File: config.mk
export PLATFORM = asap7
export DESIGN_NAME = ex_mem_pipe_reg_flat
export DESIGN_NICKNAME = d
export VERILOG_FILES = /design/src/rtl/ex_mem_pipe_reg_if.sv /design/src/rtl/ex_mem_pipe_reg.sv /design/src/flat_wrapper.sv
export SDC_FILE = /design/constraint.sdc
export NUM_CORES = 1
export LEC_CHECK = 0
export ABC_AREA = 1
export BUFFER_PORTS_ARGS = -buffer_cell BUFx4_ASAP7_75t_R
export CORE_ASPECT_RATIO = 0.6
export CORE_MARGIN = 3
export CORE_UTILIZATION = 62
export CORNER = BC
export DETAILED_ROUTE_END_ITERATION = 7
export PLACE_DENSITY = 0.95
export SETUP_SLACK_MARGIN = 2.0
export SLEW_MARGIN = 20
export SYNTH_ARGS = -nofsm -noshare
export SYNTH_HDL_FRONTEND = slang
export SYNTH_SLANG_ARGS = --single-unit
File: constraint.sdc
# times in ps, capacitances in fF
create_clock -name clk -period 508 [get_ports clk]
set_clock_uncertainty 15 [all_clocks]
set_input_delay 25.4 -clock clk [delete_from_list [all_inputs] [get_ports clk]]
set_output_delay 25.4 -clock clk [all_outputs]
set_load 0.5 [all_outputs]
File: src/rtl/ex_mem_pipe_reg_if.sv
// EX->MEM bundle channel: valid/ready handshake plus the EX result fields on the
// input side and the held MEM-side fields on the output side.
interface ex_mem_pipe_reg_if #(
  parameter int DATA_W = 32,
  parameter int REG_W  = 5
);
  logic              in_valid;
  logic              in_ready;
  logic [1:0]        ctl_wb_in;
  logic [2:0]        ctl_m_in;
  logic [DATA_W-1:0] target_in;
  logic              zero_in;
  logic [DATA_W-1:0] alu_in;
  logic [DATA_W-1:0] store_in;
  logic [REG_W-1:0]  rd_in;

  logic              out_valid;
  logic              out_ready;
  logic [1:0]        wb_ctl_out;
  logic              branch;
  logic              memwrite;
  logic              memread;
  logic [DATA_W-1:0] target_out;
  logic [DATA_W-1:0] alu_out;
  logic [DATA_W-1:0] store_out;
  logic              zero_out;
  logic [REG_W-1:0]  rd_out;

  // Pipeline register side
  modport slave (
    input  in_valid, ctl_wb_in, ctl_m_in, target_in, zero_in, alu_in, store_in, rd_in,
    input  out_ready,
    output in_ready,
    output out_valid, wb_ctl_out, branch, memwrite, memread,
    output target_out, alu_out, store_out, zero_out, rd_out
  );

  // EX producer / MEM consumer side
  modport master (
    output in_valid, ctl_wb_in, ctl_m_in, target_in, zero_in, alu_in, store_in, rd_in,
    output out_ready,
    input  in_ready,
    input  out_valid, wb_ctl_out, branch, memwrite, memread,
    input  target_out, alu_out, store_out, zero_out, rd_out
  );
endinterface

File: src/rtl/ex_mem_pipe_reg.sv
// Elastic EX->MEM pipeline register: main slot plus optional skid slot, synchronous
// flush, saturating bubble counter and registered-source branch-taken (pcsrc).
module ex_mem_pipe_reg #(
  parameter int DATA_W  = 32,
  parameter int REG_W   = 5,
  parameter int SKID_EN = 1,
  parameter int CNT_W   = 16
) (
  input  logic             clk,
  input  logic             rst_n,
  input  logic             flush,
  ex_mem_pipe_reg_if.slave bus,
  output logic             pcsrc,
  output logic [CNT_W-1:0] bubble_cnt
);

  typedef struct packed {
    logic [1:0]        wb;
    logic [2:0]        m;
    logic [DATA_W-1:0] target;
    logic              zero;
    logic [DATA_W-1:0] alu;
    logic [DATA_W-1:0] store;
    logic [REG_W-1:0]  rd;
  } bundle_t;

  bundle_t          in_b;
  bundle_t          main_q;
  bundle_t          skid_q;
  logic             main_vld;
  logic             skid_vld;
  logic             in_ready_int;
  logic             in_fire;
  logic             out_fire;
  logic             load_main;
  logic [CNT_W-1:0] bub_q;

  assign in_b = {bus.ctl_wb_in, bus.ctl_m_in, bus.target_in, bus.zero_in,
                 bus.alu_in, bus.store_in, bus.rd_in};

  assign out_fire  = main_vld & bus.out_ready;
  assign load_main = out_fire | ~main_vld;
  assign in_fire   = bus.in_valid & in_ready_int;

  generate
    if (SKID_EN != 0) begin : g_skid
      logic rdy_q;

      // rdy_q always tracks !skid_vld of the next state, so in_ready has no
      // combinational path from out_ready.
      always_ff @(posedge clk or negedge rst_n) begin
        if (!rst_n) begin
          skid_vld <= 1'b0;
          skid_q   <= '0;
          rdy_q    <= 1'b0;
        end else if (flush) begin
          skid_vld <= 1'b0;
          rdy_q    <= 1'b1;
        end else if (load_main) begin
          skid_vld <= 1'b0;
          rdy_q    <= 1'b1;
        end else if (in_fire) begin
          skid_vld <= 1'b1;
          skid_q   <= in_b;
          rdy_q    <= 1'b0;
        end else begin
          rdy_q    <= ~skid_vld;
        end
      end

      assign in_ready_int = rdy_q;
    end else begin : g_noskid
      assign skid_vld     = 1'b0;
      assign skid_q       = '0;
      assign in_ready_int = rst_n & (bus.out_ready | ~main_vld);
    end
  endgenerate

  // A pending skid entry always wins over the input; in skid mode in_ready is
  // low whenever the skid slot is full, so no input is lost.
  always_ff @(posedge clk or negedge rst_n) begin
    if (!rst_n) begin
      main_vld <= 1'b0;
      main_q   <= '0;
    end else if (flush) begin
      main_vld <= 1'b0;
    end else if (load_main) begin
      if (skid_vld) begin
        main_q   <= skid_q;
        main_vld <= 1'b1;
      end else if (in_fire) begin
        main_q   <= in_b;
        main_vld <= 1'b1;
      end else begin
        main_vld <= 1'b0;
      end
    end
  end

  always_ff @(posedge clk or negedge rst_n) begin
    if (!rst_n) begin
      bub_q <= '0;
    end else if (!main_vld && (bub_q != {CNT_W{1'b1}})) begin
      bub_q <= bub_q + CNT_W'(1);
    end
  end

  assign bubble_cnt = bub_q;

  assign bus.in_ready   = in_ready_int;
  assign bus.out_valid  = main_vld;

  // Control bits are gated so a bubble can never write memory or registers.
  assign bus.wb_ctl_out = main_vld ? main_q.wb : 2'b00;
  assign bus.branch     = main_vld & main_q.m[2];
  assign bus.memwrite   = main_vld & main_q.m[1];
  assign bus.memread    = main_vld & main_q.m[0];
  assign pcsrc          = main_vld & main_q.m[2] & main_q.zero;

  assign bus.target_out = main_q.target;
  assign bus.zero_out   = main_q.zero;
  assign bus.alu_out    = main_q.alu;
  assign bus.store_out  = main_q.store;
  assign bus.rd_out     = main_q.rd;

endmodule
File: src/flat_wrapper.sv
// flat-port wrapper written by rule: the top's interface ports become plain ports
module ex_mem_pipe_reg_flat 
#(
  parameter int DATA_W  = 32,
  parameter int REG_W   = 5,
  parameter int SKID_EN = 1,
  parameter int CNT_W   = 16
)
  (clk, rst_n, flush, pcsrc, bubble_cnt, bus_in_valid, bus_ctl_wb_in, bus_ctl_m_in, bus_target_in, bus_zero_in, bus_alu_in, bus_store_in, bus_rd_in, bus_out_ready, bus_in_ready, bus_out_valid, bus_wb_ctl_out, bus_branch, bus_memwrite, bus_memread, bus_target_out, bus_alu_out, bus_store_out, bus_zero_out, bus_rd_out);
  ex_mem_pipe_reg_if #(.DATA_W(DATA_W), .REG_W(REG_W)) bus_i ();
  input  logic clk;
  input  logic rst_n;
  input  logic flush;
  output logic pcsrc;
  output logic [CNT_W-1:0] bubble_cnt;
  input wire logic [$bits(bus_i.in_valid)-1:0] bus_in_valid;
  input wire logic [$bits(bus_i.ctl_wb_in)-1:0] bus_ctl_wb_in;
  input wire logic [$bits(bus_i.ctl_m_in)-1:0] bus_ctl_m_in;
  input wire logic [$bits(bus_i.target_in)-1:0] bus_target_in;
  input wire logic [$bits(bus_i.zero_in)-1:0] bus_zero_in;
  input wire logic [$bits(bus_i.alu_in)-1:0] bus_alu_in;
  input wire logic [$bits(bus_i.store_in)-1:0] bus_store_in;
  input wire logic [$bits(bus_i.rd_in)-1:0] bus_rd_in;
  input wire logic [$bits(bus_i.out_ready)-1:0] bus_out_ready;
  output wire logic [$bits(bus_i.in_ready)-1:0] bus_in_ready;
  output wire logic [$bits(bus_i.out_valid)-1:0] bus_out_valid;
  output wire logic [$bits(bus_i.wb_ctl_out)-1:0] bus_wb_ctl_out;
  output wire logic [$bits(bus_i.branch)-1:0] bus_branch;
  output wire logic [$bits(bus_i.memwrite)-1:0] bus_memwrite;
  output wire logic [$bits(bus_i.memread)-1:0] bus_memread;
  output wire logic [$bits(bus_i.target_out)-1:0] bus_target_out;
  output wire logic [$bits(bus_i.alu_out)-1:0] bus_alu_out;
  output wire logic [$bits(bus_i.store_out)-1:0] bus_store_out;
  output wire logic [$bits(bus_i.zero_out)-1:0] bus_zero_out;
  output wire logic [$bits(bus_i.rd_out)-1:0] bus_rd_out;
  assign bus_i.in_valid = bus_in_valid;
  assign bus_i.ctl_wb_in = bus_ctl_wb_in;
  assign bus_i.ctl_m_in = bus_ctl_m_in;
  assign bus_i.target_in = bus_target_in;
  assign bus_i.zero_in = bus_zero_in;
  assign bus_i.alu_in = bus_alu_in;
  assign bus_i.store_in = bus_store_in;
  assign bus_i.rd_in = bus_rd_in;
  assign bus_i.out_ready = bus_out_ready;
  assign bus_in_ready = bus_i.in_ready;
  assign bus_out_valid = bus_i.out_valid;
  assign bus_wb_ctl_out = bus_i.wb_ctl_out;
  assign bus_branch = bus_i.branch;
  assign bus_memwrite = bus_i.memwrite;
  assign bus_memread = bus_i.memread;
  assign bus_target_out = bus_i.target_out;
  assign bus_alu_out = bus_i.alu_out;
  assign bus_store_out = bus_i.store_out;
  assign bus_zero_out = bus_i.zero_out;
  assign bus_rd_out = bus_i.rd_out;
  ex_mem_pipe_reg #(.DATA_W(DATA_W), .REG_W(REG_W), .SKID_EN(SKID_EN), .CNT_W(CNT_W)) u_core (.clk(clk), .rst_n(rst_n), .flush(flush), .bus(bus_i), .pcsrc(pcsrc), .bubble_cnt(bubble_cnt));
endmodule
==> results_dict.tcl, run 1 <==
set metrics [dict create \
    antenna_left 0 \
    dp_worst_setup_slack_ps 195 \
    ys_types 25 \
    row_count 47 \
    grt_pass1_vias 13100 \
    clock_path_buffers 3 \
    p_leak_uw 0.114 \
    p_total_uw 2190 \
    fin_crit_ps 397 \
    place_congestion 0.570 \
    fin_crit_sh_pct 78.2 \
    critical_path.max_fanout 100 \
    ctsHtreeMaxLevel 1 \
    fin_util_pct 84.0 \
    slowest_stage "OR4x2" \
    clk_latency_ps 63 \
    drt_pre_antenna_iters 4 \
    cts_tree "built" \
    worst_slack_ps 111 \
    netlist_area_sq_um 176 \
    numPortBuffers 237 \
    drive_gt1_share_pct 37.7 \
    synthArstFlopShare_pct 100 \
    areaGrowthSynthToFinish_pct 31.2 \
    crit_arrival_ps 429 \
    die_area_sq_um 529 \
    drv_slew 0 \
    yosysSeqAreaShare_pct 50.1 \
    cp_num_buf_inv 2 \
    synth-seq-cells 233 \
    max-cap-violations 0 \
    die_w_um 27.8 \
    wirelength_um 4840 \
    cp_cell_sequence "OR4x2 > BUFx24 > NAND2x1 > OA21x2 > BUFx2" \
    cp-start-kind "flop" \
    clockRootBuffer "BUFx8" \
    fin_tns_setup_ps 0 \
    cp-end-kind "flop" \
    max_slew_margin_pct 26.3 \
    grt_max_degree 128 \
    drt_iter0_drc 344 \
    cts_sinks 233 \
    crit_required_ps 539 \
    start_util_pct 64.0 \
    min_path_type "primary input to flop" \
    syn_inst 1277 \
    setup_viol 0 \
    vias 13900 \
    power_density_nw_per_um2 9450 \
    grt_overflow 0 \
    grt_usage_pct 10.6 \
    synth_warnings 1 \
    wire_per_inst_um 2.37 \
    synth_area_per_cell_sq_um 0.138 \
    die_h_um 19.1 \
    critPathMaxStageDelay_ps 96 \
    ios 238 \
    outcome "finished, final reports clean" \
    path_clk_slew_ps 20 \
    rsz0062_at_grt "no" \
    critPathTopFamily "simple AND/OR/NAND/NOR gates" \
    fin_nets 2049 \
    hpwlAfterDp_um 2950 \
    finalHoldViolations 0 \
    drc_errors 0 \
    cts_buffers 13 \
    grt_pass1_wl_um 7290 \
    fmax_mhz 2520 \
    synth_top_flop_cell "DFFASRHQNx1" \
    antenna_cells 0 \
    worst_pin_slew_ps 236 \
    critical_path_class "flop to flop" \
    cts_resized 0 \
    vdd_drop_max_mv 6.09 \
    via_per_inst 6.82 \
    core_area_sq_um 275 \
]
## synth_stat cells, drive strengths merged (3+ instances only)
master | number | area [sq um]
NAND3 | 8 | 1.28
AND3 | 3 | 0.379
OAI21 | 5 | 0.583
AO21 | 218 | 19.1
INV | 129 | 5.72
NOR3 | 3 | 0.481
DFFASRHQN | 233 | 88.3
NOR2 | 249 | 22.0
AOI21 | 7 | 0.816
OA21 | 109 | 11.1
NAND2 | 129 | 11.3
AND2 | 3 | 0.321
XOR2 | 6 | 0.962
BUF | 173 | 13.8
## where the power goes
part	internal, uW	leakage (uW)	switching [uW]
sequential	806	0.0277	145
combinational	446	0.0820	290
clock	249	0.00470	249
## worst register-to-register path: stages (launching register included)
cell,delay (ps)
DFFASRHQNx1,78
OR4x2,96
BUFx24,52
NAND2x1,106
OA21x2,21
BUFx2,14
## metal layers
metal  GRT usage, %  wire length (um)  vias up
M7                0                 0        -
M6                0                 0        0
M5             3.45               300        0
M4             3.60               652      212
M3             23.3              2510     1291
M2             21.2              1370     7414
M1                -                 -     4974
## kinds of logic (layout without fill, tap and decap cells)
| family | Yosys count | count (layout) | share of synthesized area [%] |
|---|---|---|---|
| other | 1 | 233 | 0.0248 |
| buffers and inverters | 302 | 736 | 11.1 |
| AND/OR/NAND/NOR | 396 | 396 | 20.3 |
| XOR/XNOR | 6 | 6 | 0.546 |
| flip-flops | 233 | 233 | 50.1 |
| AO/OA/AOI/OAI | 339 | 339 | 17.9 |
## per-stage QoR
stage | cells | hold WS, ps | cell area, sq um
after floorplan | 1509 | -6.50 | 186
after global placement | 1679 | 28.2 | 201
after detailed placement | 1679 | 29.5 | 201
after CTS | 2032 | 0.600 | 230
after global routing | 2037 | 0.0469 | 231
final | 2037 | 0.267 | 231
## worst paths after layout
kind	startpoint	depth (start not counted)	end	slack, ps
max reg2reg	u_core.bus.out_valid	5	u_core.skid_q[50]	111
min reg2reg	u_core.bubble_cnt[15]	1	u_core.bubble_cnt[15]	31
max	u_core.bus.out_valid	5	u_core.skid_q[50]	111
min	bus_store_in[28]	5	u_core.skid_q[33]	0.3
max in group asynchronous	rst_n	5	u_core.bus.target_out[27]	338
min in group asynchronous	rst_n	4	u_core.bus.alu_out[30]	7
## state kept, by name, indices dropped and copies added, names as in the netlist
register,cells
u_core.skid_q,107
u_core.bus.alu_out,32
u_core.bus.store_out,32
u_core.bus.target_out,32
u_core.bubble_cnt,16
u_core.bus.rd_out,5
u_core.main_q,5
u_core.bus.in_ready,1
u_core.bus.out_valid,1
u_core.bus.zero_out,1
u_core.skid_vld,1
## cell usage in the layout, fill, tap and decap left out
cell	Yosys	routed
BUFx2	140	337
NOR2x1	246	246
BUFx4	0	237
DFFASRHQNx1	233	233
TIEHIx1	1	233
AO21x1	218	218
NAND2x1	128	128
INVx1	127	127
OA21x2	109	109
BUFx16f	0	12
NAND3x1	8	8
AOI21x1	7	7
BUFx3	18	7
XOR2x2	6	6
OAI21x1	5	5
BUFx8	0	5
BUFx6f	8	4
NOR2x2	3	3
NOR3x1	3	3
AND2x2	2	2
AND3x1	2	2
INVx4	0	2
INVx2	1	1
INVx5	1	1
AND3x4	1	1
OR4x2	0	1
AND2x4	1	1
NAND2x2	1	1
CKINVDCx14	0	1
BUFx12	0	1
BUFx24	0	1
## layout make-up
type | count | area (sq um)
fillers | 923 | 44.1
multi-input cells | 741 | 68.4
flip-flops and latches | 233 | 88.3
tie cells | 233 | 10.2
repair buffers | 586 | 50.9
inverters | 129 | 5.72
clock inverters | 3 | 0.583
clock buffers | 18 | 4.46
well taps | 94 | 2.74
## timing repair
action / CTS / global route
setup buffers: 0 / 0
hold buffers: 332 / 3
endpoints found under the hold margin: 299 / 4
endpoints found under the setup margin: 0 / 0
(Power assumes the default switching activity.)
==> run 2, diff against run 1 <==
--- a/config.mk
+++ b/config.mk
@@ -9,10 +9,10 @@
 export BUFFER_PORTS_ARGS = -buffer_cell BUFx4_ASAP7_75t_R
 export CORE_ASPECT_RATIO = 0.6
 export CORE_MARGIN = 3
-export CORE_UTILIZATION = 62
+export CORE_UTILIZATION = 57
 export CORNER = BC
 export DETAILED_ROUTE_END_ITERATION = 7
-export PLACE_DENSITY = 0.95
+export PLACE_DENSITY = 0.89
 export SETUP_SLACK_MARGIN = 2.0
 export SLEW_MARGIN = 20
 export SYNTH_ARGS = -nofsm -noshare
==> constraint.sdc (replaced) <==
# times in ps, capacitances in fF
create_clock -name clk -period 370 [get_ports clk]
set_clock_uncertainty 15 [all_clocks]
set_input_delay 18.5 -clock clk [delete_from_list [all_inputs] [get_ports clk]]
set_output_delay 18.5 -clock clk [all_outputs]
set_load 0.5 [all_outputs]
==> run 2 against run 1 <==
Effect of this change: clock power rose by 37%; hold slack improved by 5.1 ps; sequential power is 37% higher; critical path depth unchanged; maximum frequency grew 33%; final area up 3.8%; non-clock buffer count rose by 118; register-to-register slack worse by 40 ps; via count increased by 2.2%; core utilization shrank 3.8 points; critical path type unchanged.
==> results_dict.tcl, run 2 (synthesis gave the netlist of run 1 again) <==
set metrics [dict create \
    hpwlAfterDp_um 2960 \
    dr_wl_m4_um 565 \
    dp_worst_setup_slack_ps 97.1 \
    hold_buffers 344 \
    switching_share_pct 30.9 \
    crit_arrival_ps 330 \
    place_congestion 0.568 \
    cts_setup_buffers 0 \
    ctsHtreeMaxLevel 1 \
    max-cap-violations 0 \
    rsz0062_at_grt "no" \
    via_per_inst 6.58 \
    antenna_cells 0 \
    drive_gt1_share_pct 41.3 \
    path_clk_slew_ps 21 \
    fin_nets 2167 \
    holdWs_ps 5.41 \
    grt_pass1_wl_um 6830 \
    vias 14200 \
    cts_tree "built" \
    drv_slew 0 \
    drt_pre_antenna_iters 4 \
    p_leak_uw 0.119 \
    final_common_cell "BUFx2" \
    worst_pin_slew_ps 239 \
    p_sw_uw 932 \
    grt_max_degree 81 \
    p_clk_share_pct 22.7 \
    vdd_drop_max_mv 4.78 \
    setup_viol 0 \
    wire_per_inst_um 2.20 \
    grt_pass1_vias 12700 \
    drc_errors 0 \
    cp-end-kind "flop" \
    cp-start-kind "flop" \
    power_density_nw_per_um2 12600 \
    outcome "finished, final reports clean" \
    core_area_sq_um 299 \
    cts_sinks 233 \
    final_cell_mix "BUFx2 (444), NOR2x1 (246), BUFx4 (237)" \
    die_h_um 19.6 \
    fin_tns_setup_ps 0 \
    grt_overflow 0 \
    clockRootBuffer "BUFx8" \
    wirelength_um 4750 \
    grt_usage_pct 9.24 \
    clk_latency_ps 64 \
    antenna_left 0 \
    p_comb_share_pct 34.2 \
    worst_slack_ps 70.6 \
    cts_buffers 13 \
    areaGrowthSynthToFinish_pct 36.2 \
    fin_crit_ps 299 \
    fmax_mhz 3340 \
    clock_path_buffers 3 \
    min_path_type "primary input to flop" \
    min_from "bus_alu_in[4]" \
    start_util_pct 58.9 \
    row_count 49 \
    numPortBuffers 237 \
    critical_path_class "flop to flop" \
    fin_crit_sh_pct 80.9 \
    die_area_sq_um 563 \
    largest_register "u_core.skid_q" \
    largest_reg_flops 107 \
    cts_resized 0 \
    critical_path.max_fanout 31 \
    finalHoldViolations 0 \
    max_slew_margin_pct 25.4 \
    reg2reg_from "u_core.bus.out_valid" \
    fin_util_pct 80.2 \
    die_w_um 28.7 \
    crit_required_ps 401 \
    ios 238 \
    wl_m3_um 2480 \
    r2r_end "u_core.skid_q[95]" \
    drt_iter0_drc 310 \
    p_int_uw 2090 \
    hold_depth 6 \
    r2r_cells 5 \
    seqPwrFrac_pct 43.1 \
    r2r_slack_ps 71 \
    whs_endpoint "u_core.bus.alu_out[4]" \
    wl_m2_um 1390 \
]
## run 2: area by class of cell
class / count / area (sq um)
Clock buffer: 18 / 4.52
Clock inverter: 3 / 0.394
Fill cell: 1100 / 59.2
Inverter: 129 / 5.72
Multi-Input combinational cell: 741 / 68.4
Sequential cell: 233 / 88.3
Tap cell: 98 / 2.86
Tie cell: 233 / 10.2
Timing Repair Buffer: 704 / 59.7
## run 2: power by group through the flow
stage | Sequential (uW) | Combinational (uW) | Clock (uW)
2_1_floorplan | 1290 | 611 | 0
3_3_place_gp | 1310 | 806 | 0
3_5_place_dp | 1310 | 819 | 0
4_1_cts | 1300 | 991 | 686
5_1_grt | 1310 | 1080 | 712
6_report | 1300 | 1030 | 686
## run 2: critical path: stages (launching register included)
cell and delay (ps):
DFFASRHQNx1 79, OR4x2 72, BUFx3 49, NAND2x1 18
OA21x2 18, BUFx2 13
## run 2: worst max-delay path by stage
stage                                end  cells after the start  slack [ps]            startpoint
finish                 u_core.skid_q[95]                      5          71  u_core.bus.out_valid
global route           u_core.skid_q[40]                      5          69  u_core.bus.out_valid
CTS                    u_core.skid_q[94]                      5          81  u_core.bus.out_valid
detailed placement     u_core.skid_q[82]                      4          97  u_core.bus.out_valid
global placement       u_core.skid_q[98]                      4         101  u_core.bus.out_valid
floorplan           u_core.bubble_cnt[8]                      7         159  u_core.bubble_cnt[1]
## run 2: layer usage
| layer | vias up | part of all wire (%) | track usage, % |
|---|---|---|---|
| M2 | 7661 | 29 | 18.0 |
| M6 | 0 | 0 | 0 |
| M7 | - | 0 | 0 |
| M3 | 1111 | 52 | 19.9 |
| M5 | 0 | 6.8 | 3.55 |
| M1 | 5210 | - | - |
| M4 | 215 | 12 | 3.50 |
## run 2: stage by stage
step                std cells  area (sq um)  total power (uW)
floorplan                1509           186              1900
global placement         1694           202              2120
detailed placement       1694           202              2130
CTS                      2059           232              2970
global route             2159           240              3100
finish                   2159           240              3020
==> run 3, diff against run 2 <==
--- a/config.mk
+++ b/config.mk
@@ -5,14 +5,14 @@
 export SDC_FILE = /design/constraint.sdc
 export NUM_CORES = 1
 export LEC_CHECK = 0
-export ABC_AREA = 1
+export ABC_AREA = 0
 export BUFFER_PORTS_ARGS = -buffer_cell BUFx4_ASAP7_75t_R
 export CORE_ASPECT_RATIO = 0.6
 export CORE_MARGIN = 3
-export CORE_UTILIZATION = 57
+export CORE_UTILIZATION = 52
 export CORNER = BC
 export DETAILED_ROUTE_END_ITERATION = 7
-export PLACE_DENSITY = 0.89
+export PLACE_DENSITY = 0.86
 export SETUP_SLACK_MARGIN = 2.0
 export SLEW_MARGIN = 20
 export SYNTH_ARGS = -nofsm -noshare
==> constraint.sdc (replaced) <==
# times in ps, capacitances in fF
create_clock -name clk -period 245 [get_ports clk]
set_clock_uncertainty 15 [all_clocks]
set_input_delay 12.25 -clock clk [delete_from_list [all_inputs] [get_ports clk]]
set_output_delay 12.25 -clock clk [all_outputs]
set_load 0.5 [all_outputs]
==> run 3 against run 2 <==
Effect of this change: the flow now finishes with violations (negative hold slack); setup slack got worse by 66 ps; register-to-register slack got worse by 66 ps; die area rose by 6.2%; first-iteration DRC count rose by 24%; sequential share of layout area barely moved; count of clock-buffer cells in the layout fell by 1; critical path type unchanged; critical endpoint is now u_core.skid_q[55]; largest cell class unchanged; largest power group unchanged.
==> results_dict.tcl, run 3 <==
set metrics [dict create \
    violations "negative hold slack" \
    die_area_sq_um 598 \
    grt_max_degree 78 \
    holdWs_ps -3.72 \
    grt_pass1_wl_um 7130 \
    cp-end-kind "flop" \
    cp-start-kind "flop" \
    max_slew_margin_pct 57.2 \
    crit_arrival_ps 280 \
    largest_register "u_core.skid_q" \
    clock_path_buffers 3 \
    clockRootBuffer "BUFx8" \
    antenna_left 0 \
    die_w_um 29.6 \
    grt_usage_pct 9.13 \
    min_path_type "primary input to flop" \
    grt_overflow 0 \
    final_common_cell "BUFx2" \
    syn_inst 1264 \
    cts_tree "built" \
    areaGrowthSynthToFinish_pct 37.6 \
    crit_required_ps 285 \
    via_per_inst 6.92 \
    path_clk_slew_ps 27 \
    synth-seq-cells 233 \
    vdd_drop_max_mv 6.79 \
    ios 238 \
    fmax_mhz 4160 \
    ys_types 20 \
    vias 14900 \
    worst_slack_ps 4.89 \
    numPortBuffers 237 \
    yosysTopAreaCellShare_pct 50.7 \
    p_leak_uw 0.120 \
    cts_resized 0 \
    setup_viol 0 \
    largest_reg_flops 107 \
    worst_pin_slew_ps 137 \
    wire_per_inst_um 2.33 \
    die_h_um 20.2 \
    finalHoldViolations 3 \
    cts_buffers 13 \
    row_count 51 \
    final_cell_mix "BUFx2 (461), BUFx4 (237), DFFASRHQNx1 (233), TIEHIx1 (233), NOR2x1 (222)" \
    place_congestion 0.563 \
    synth_area_per_cell_sq_um 0.138 \
    netlist_area_sq_um 174 \
    synth_top_flop_cell "DFFASRHQNx1" \
    clk_latency_ps 66 \
    dp_worst_setup_slack_ps 35.7 \
    hpwlAfterDp_um 3140 \
    drv_slew 0 \
    synthArstFlopShare_pct 100 \
    drc_errors 0 \
    fin_crit_ps 240 \
    rsz0062_at_grt "no" \
    grt_pass1_vias 13200 \
    wirelength_um 5030 \
    core_area_sq_um 325 \
    yosysSeqAreaShare_pct 50.7 \
    synth_top_cells_by_area "DFFASRHQNx1 (51%), NOR2x1 (11%), AO21x1 (11%)" \
    ctsHtreeMaxLevel 1 \
    fin_crit_sh_pct 98.0 \
    outcome "finished with violations" \
    cts_sinks 233 \
    start_util_pct 53.7 \
    fillers 1332 \
    max-cap-violations 0 \
    critical_path.max_fanout 68 \
    fin_tns_setup_ps 0 \
    synth_top_area_cell "DFFASRHQNx1" \
    cts_setup_buffers 0 \
    synthTopCellsByCount "DFFASRHQNx1 (233), NOR2x1 (223), AO21x1 (212), BUFx2 (196), INVx1 (131)" \
    fin_nets 2160 \
    synth_warnings 1 \
    hold_buffers 341 \
    power_density_nw_per_um2 18900 \
    antenna_cells 0 \
    synth_most_common_cell "DFFASRHQNx1" \
    drt_pre_antenna_iters 4 \
    drive_gt1_share_pct 42.7 \
    drt_iter0_drc 385 \
    critical_path_class "flop to flop" \
]
run 3: changes by cell type in the layout (fill, tap and decap cells not counted), moves of 4 or more:
cell     previous run  this run
NAND2x1           128         2
OR4x1               0       112
NOR2x1            246       222
BUFx2             444       461
BUFx3              12        23
OR3x1               0        11
NAND3x1             8         0
AO21x1            218       212
XOR2x2              6         0
BUFx6f             11        16
XNOR2x2             0         5
INVx1             127       131
OR5x1               0         4
run 3: cells by family after synthesis:
group | Yosys count | share of synthesized area, %
AO/OA/AOI/OAI | 331 | 17.7
AND/OR/NAND/NOR | 363 | 19.4
flip-flops | 233 | 50.7
other | 1 | 0.0251
buffers and inverters | 329 | 11.6
XOR/XNOR | 7 | 0.661
run 3: where the power goes:
part	total [uW]	internal (uW)	switching, uW
sequential	1980	1730	256
clock	965	471	494
combinational	1580	973	608
total	4530	3170	1360
run 3: worst paths after layout:
| kind | start | to | slack (ps) | depth (start not counted) |
|---|---|---|---|---|
| worst max-delay path | u_core.bus.out_valid | u_core.skid_q[55] | 5 | 6 |
| worst min-delay path | bus_rd_in[1] | u_core.skid_q[1] | -4 | 6 |
| worst max register to register | u_core.bus.out_valid | u_core.skid_q[55] | 5 | 6 |
| worst min register to register | u_core.bus.alu_out[29] | u_core.bus.alu_out[29] | 24 | 1 |
| max in group asynchronous | rst_n | u_core.skid_q[21] | 114 | 7 |
| min in group asynchronous | rst_n | u_core.skid_q[100] | 3 | 6 |
run 3: critical path, cell delays in order, from the launching register on:
cell,delay [ps]
DFFASRHQNx1,52
NOR2x2,18
AND4x2,40
BUFx24,28
NOR2x1,17
AO21x1,18
BUFx2,14
run 3: final cells by class:
| type | count | area, sq um | area share, % |
|---|---|---|---|
| Inverter | 131 | 5.73 | 2.39 |
| Tie cell | 233 | 10.2 | 4.25 |
| Sequential cell | 233 | 88.3 | 36.8 |
| Multi-Input combinational cell | 701 | 66.0 | 27.5 |
| Tap cell | 102 | 2.97 | 1.24 |
| Clock inverter | 3 | 0.277 | 0.115 |
| Timing Repair Buffer | 735 | 62.4 | 26.0 |
| Clock buffer | 17 | 4.13 | 1.72 |
run 3: routing by layer:
layer | GRT usage, % | routed length [um]
M6 | 0 | 0
M7 | 0 | 4
M5 | 3.26 | 340
M3 | 19.1 | 2550
M2 | 18.8 | 1430
M4 | 3.29 | 705
run 3: stage by stage:
step                total power (uW)  instances  utilization [%]  instance area, sq um
finish                          4530       2155             73.9                   240
global route                    4650       2155             73.9                   240
CTS                             4460       2038             71.2                   231
detailed placement              3230       1677             62.2                   202
global placement                3210       1677             62.2                   202
floorplan                       2870       1496                -                   184
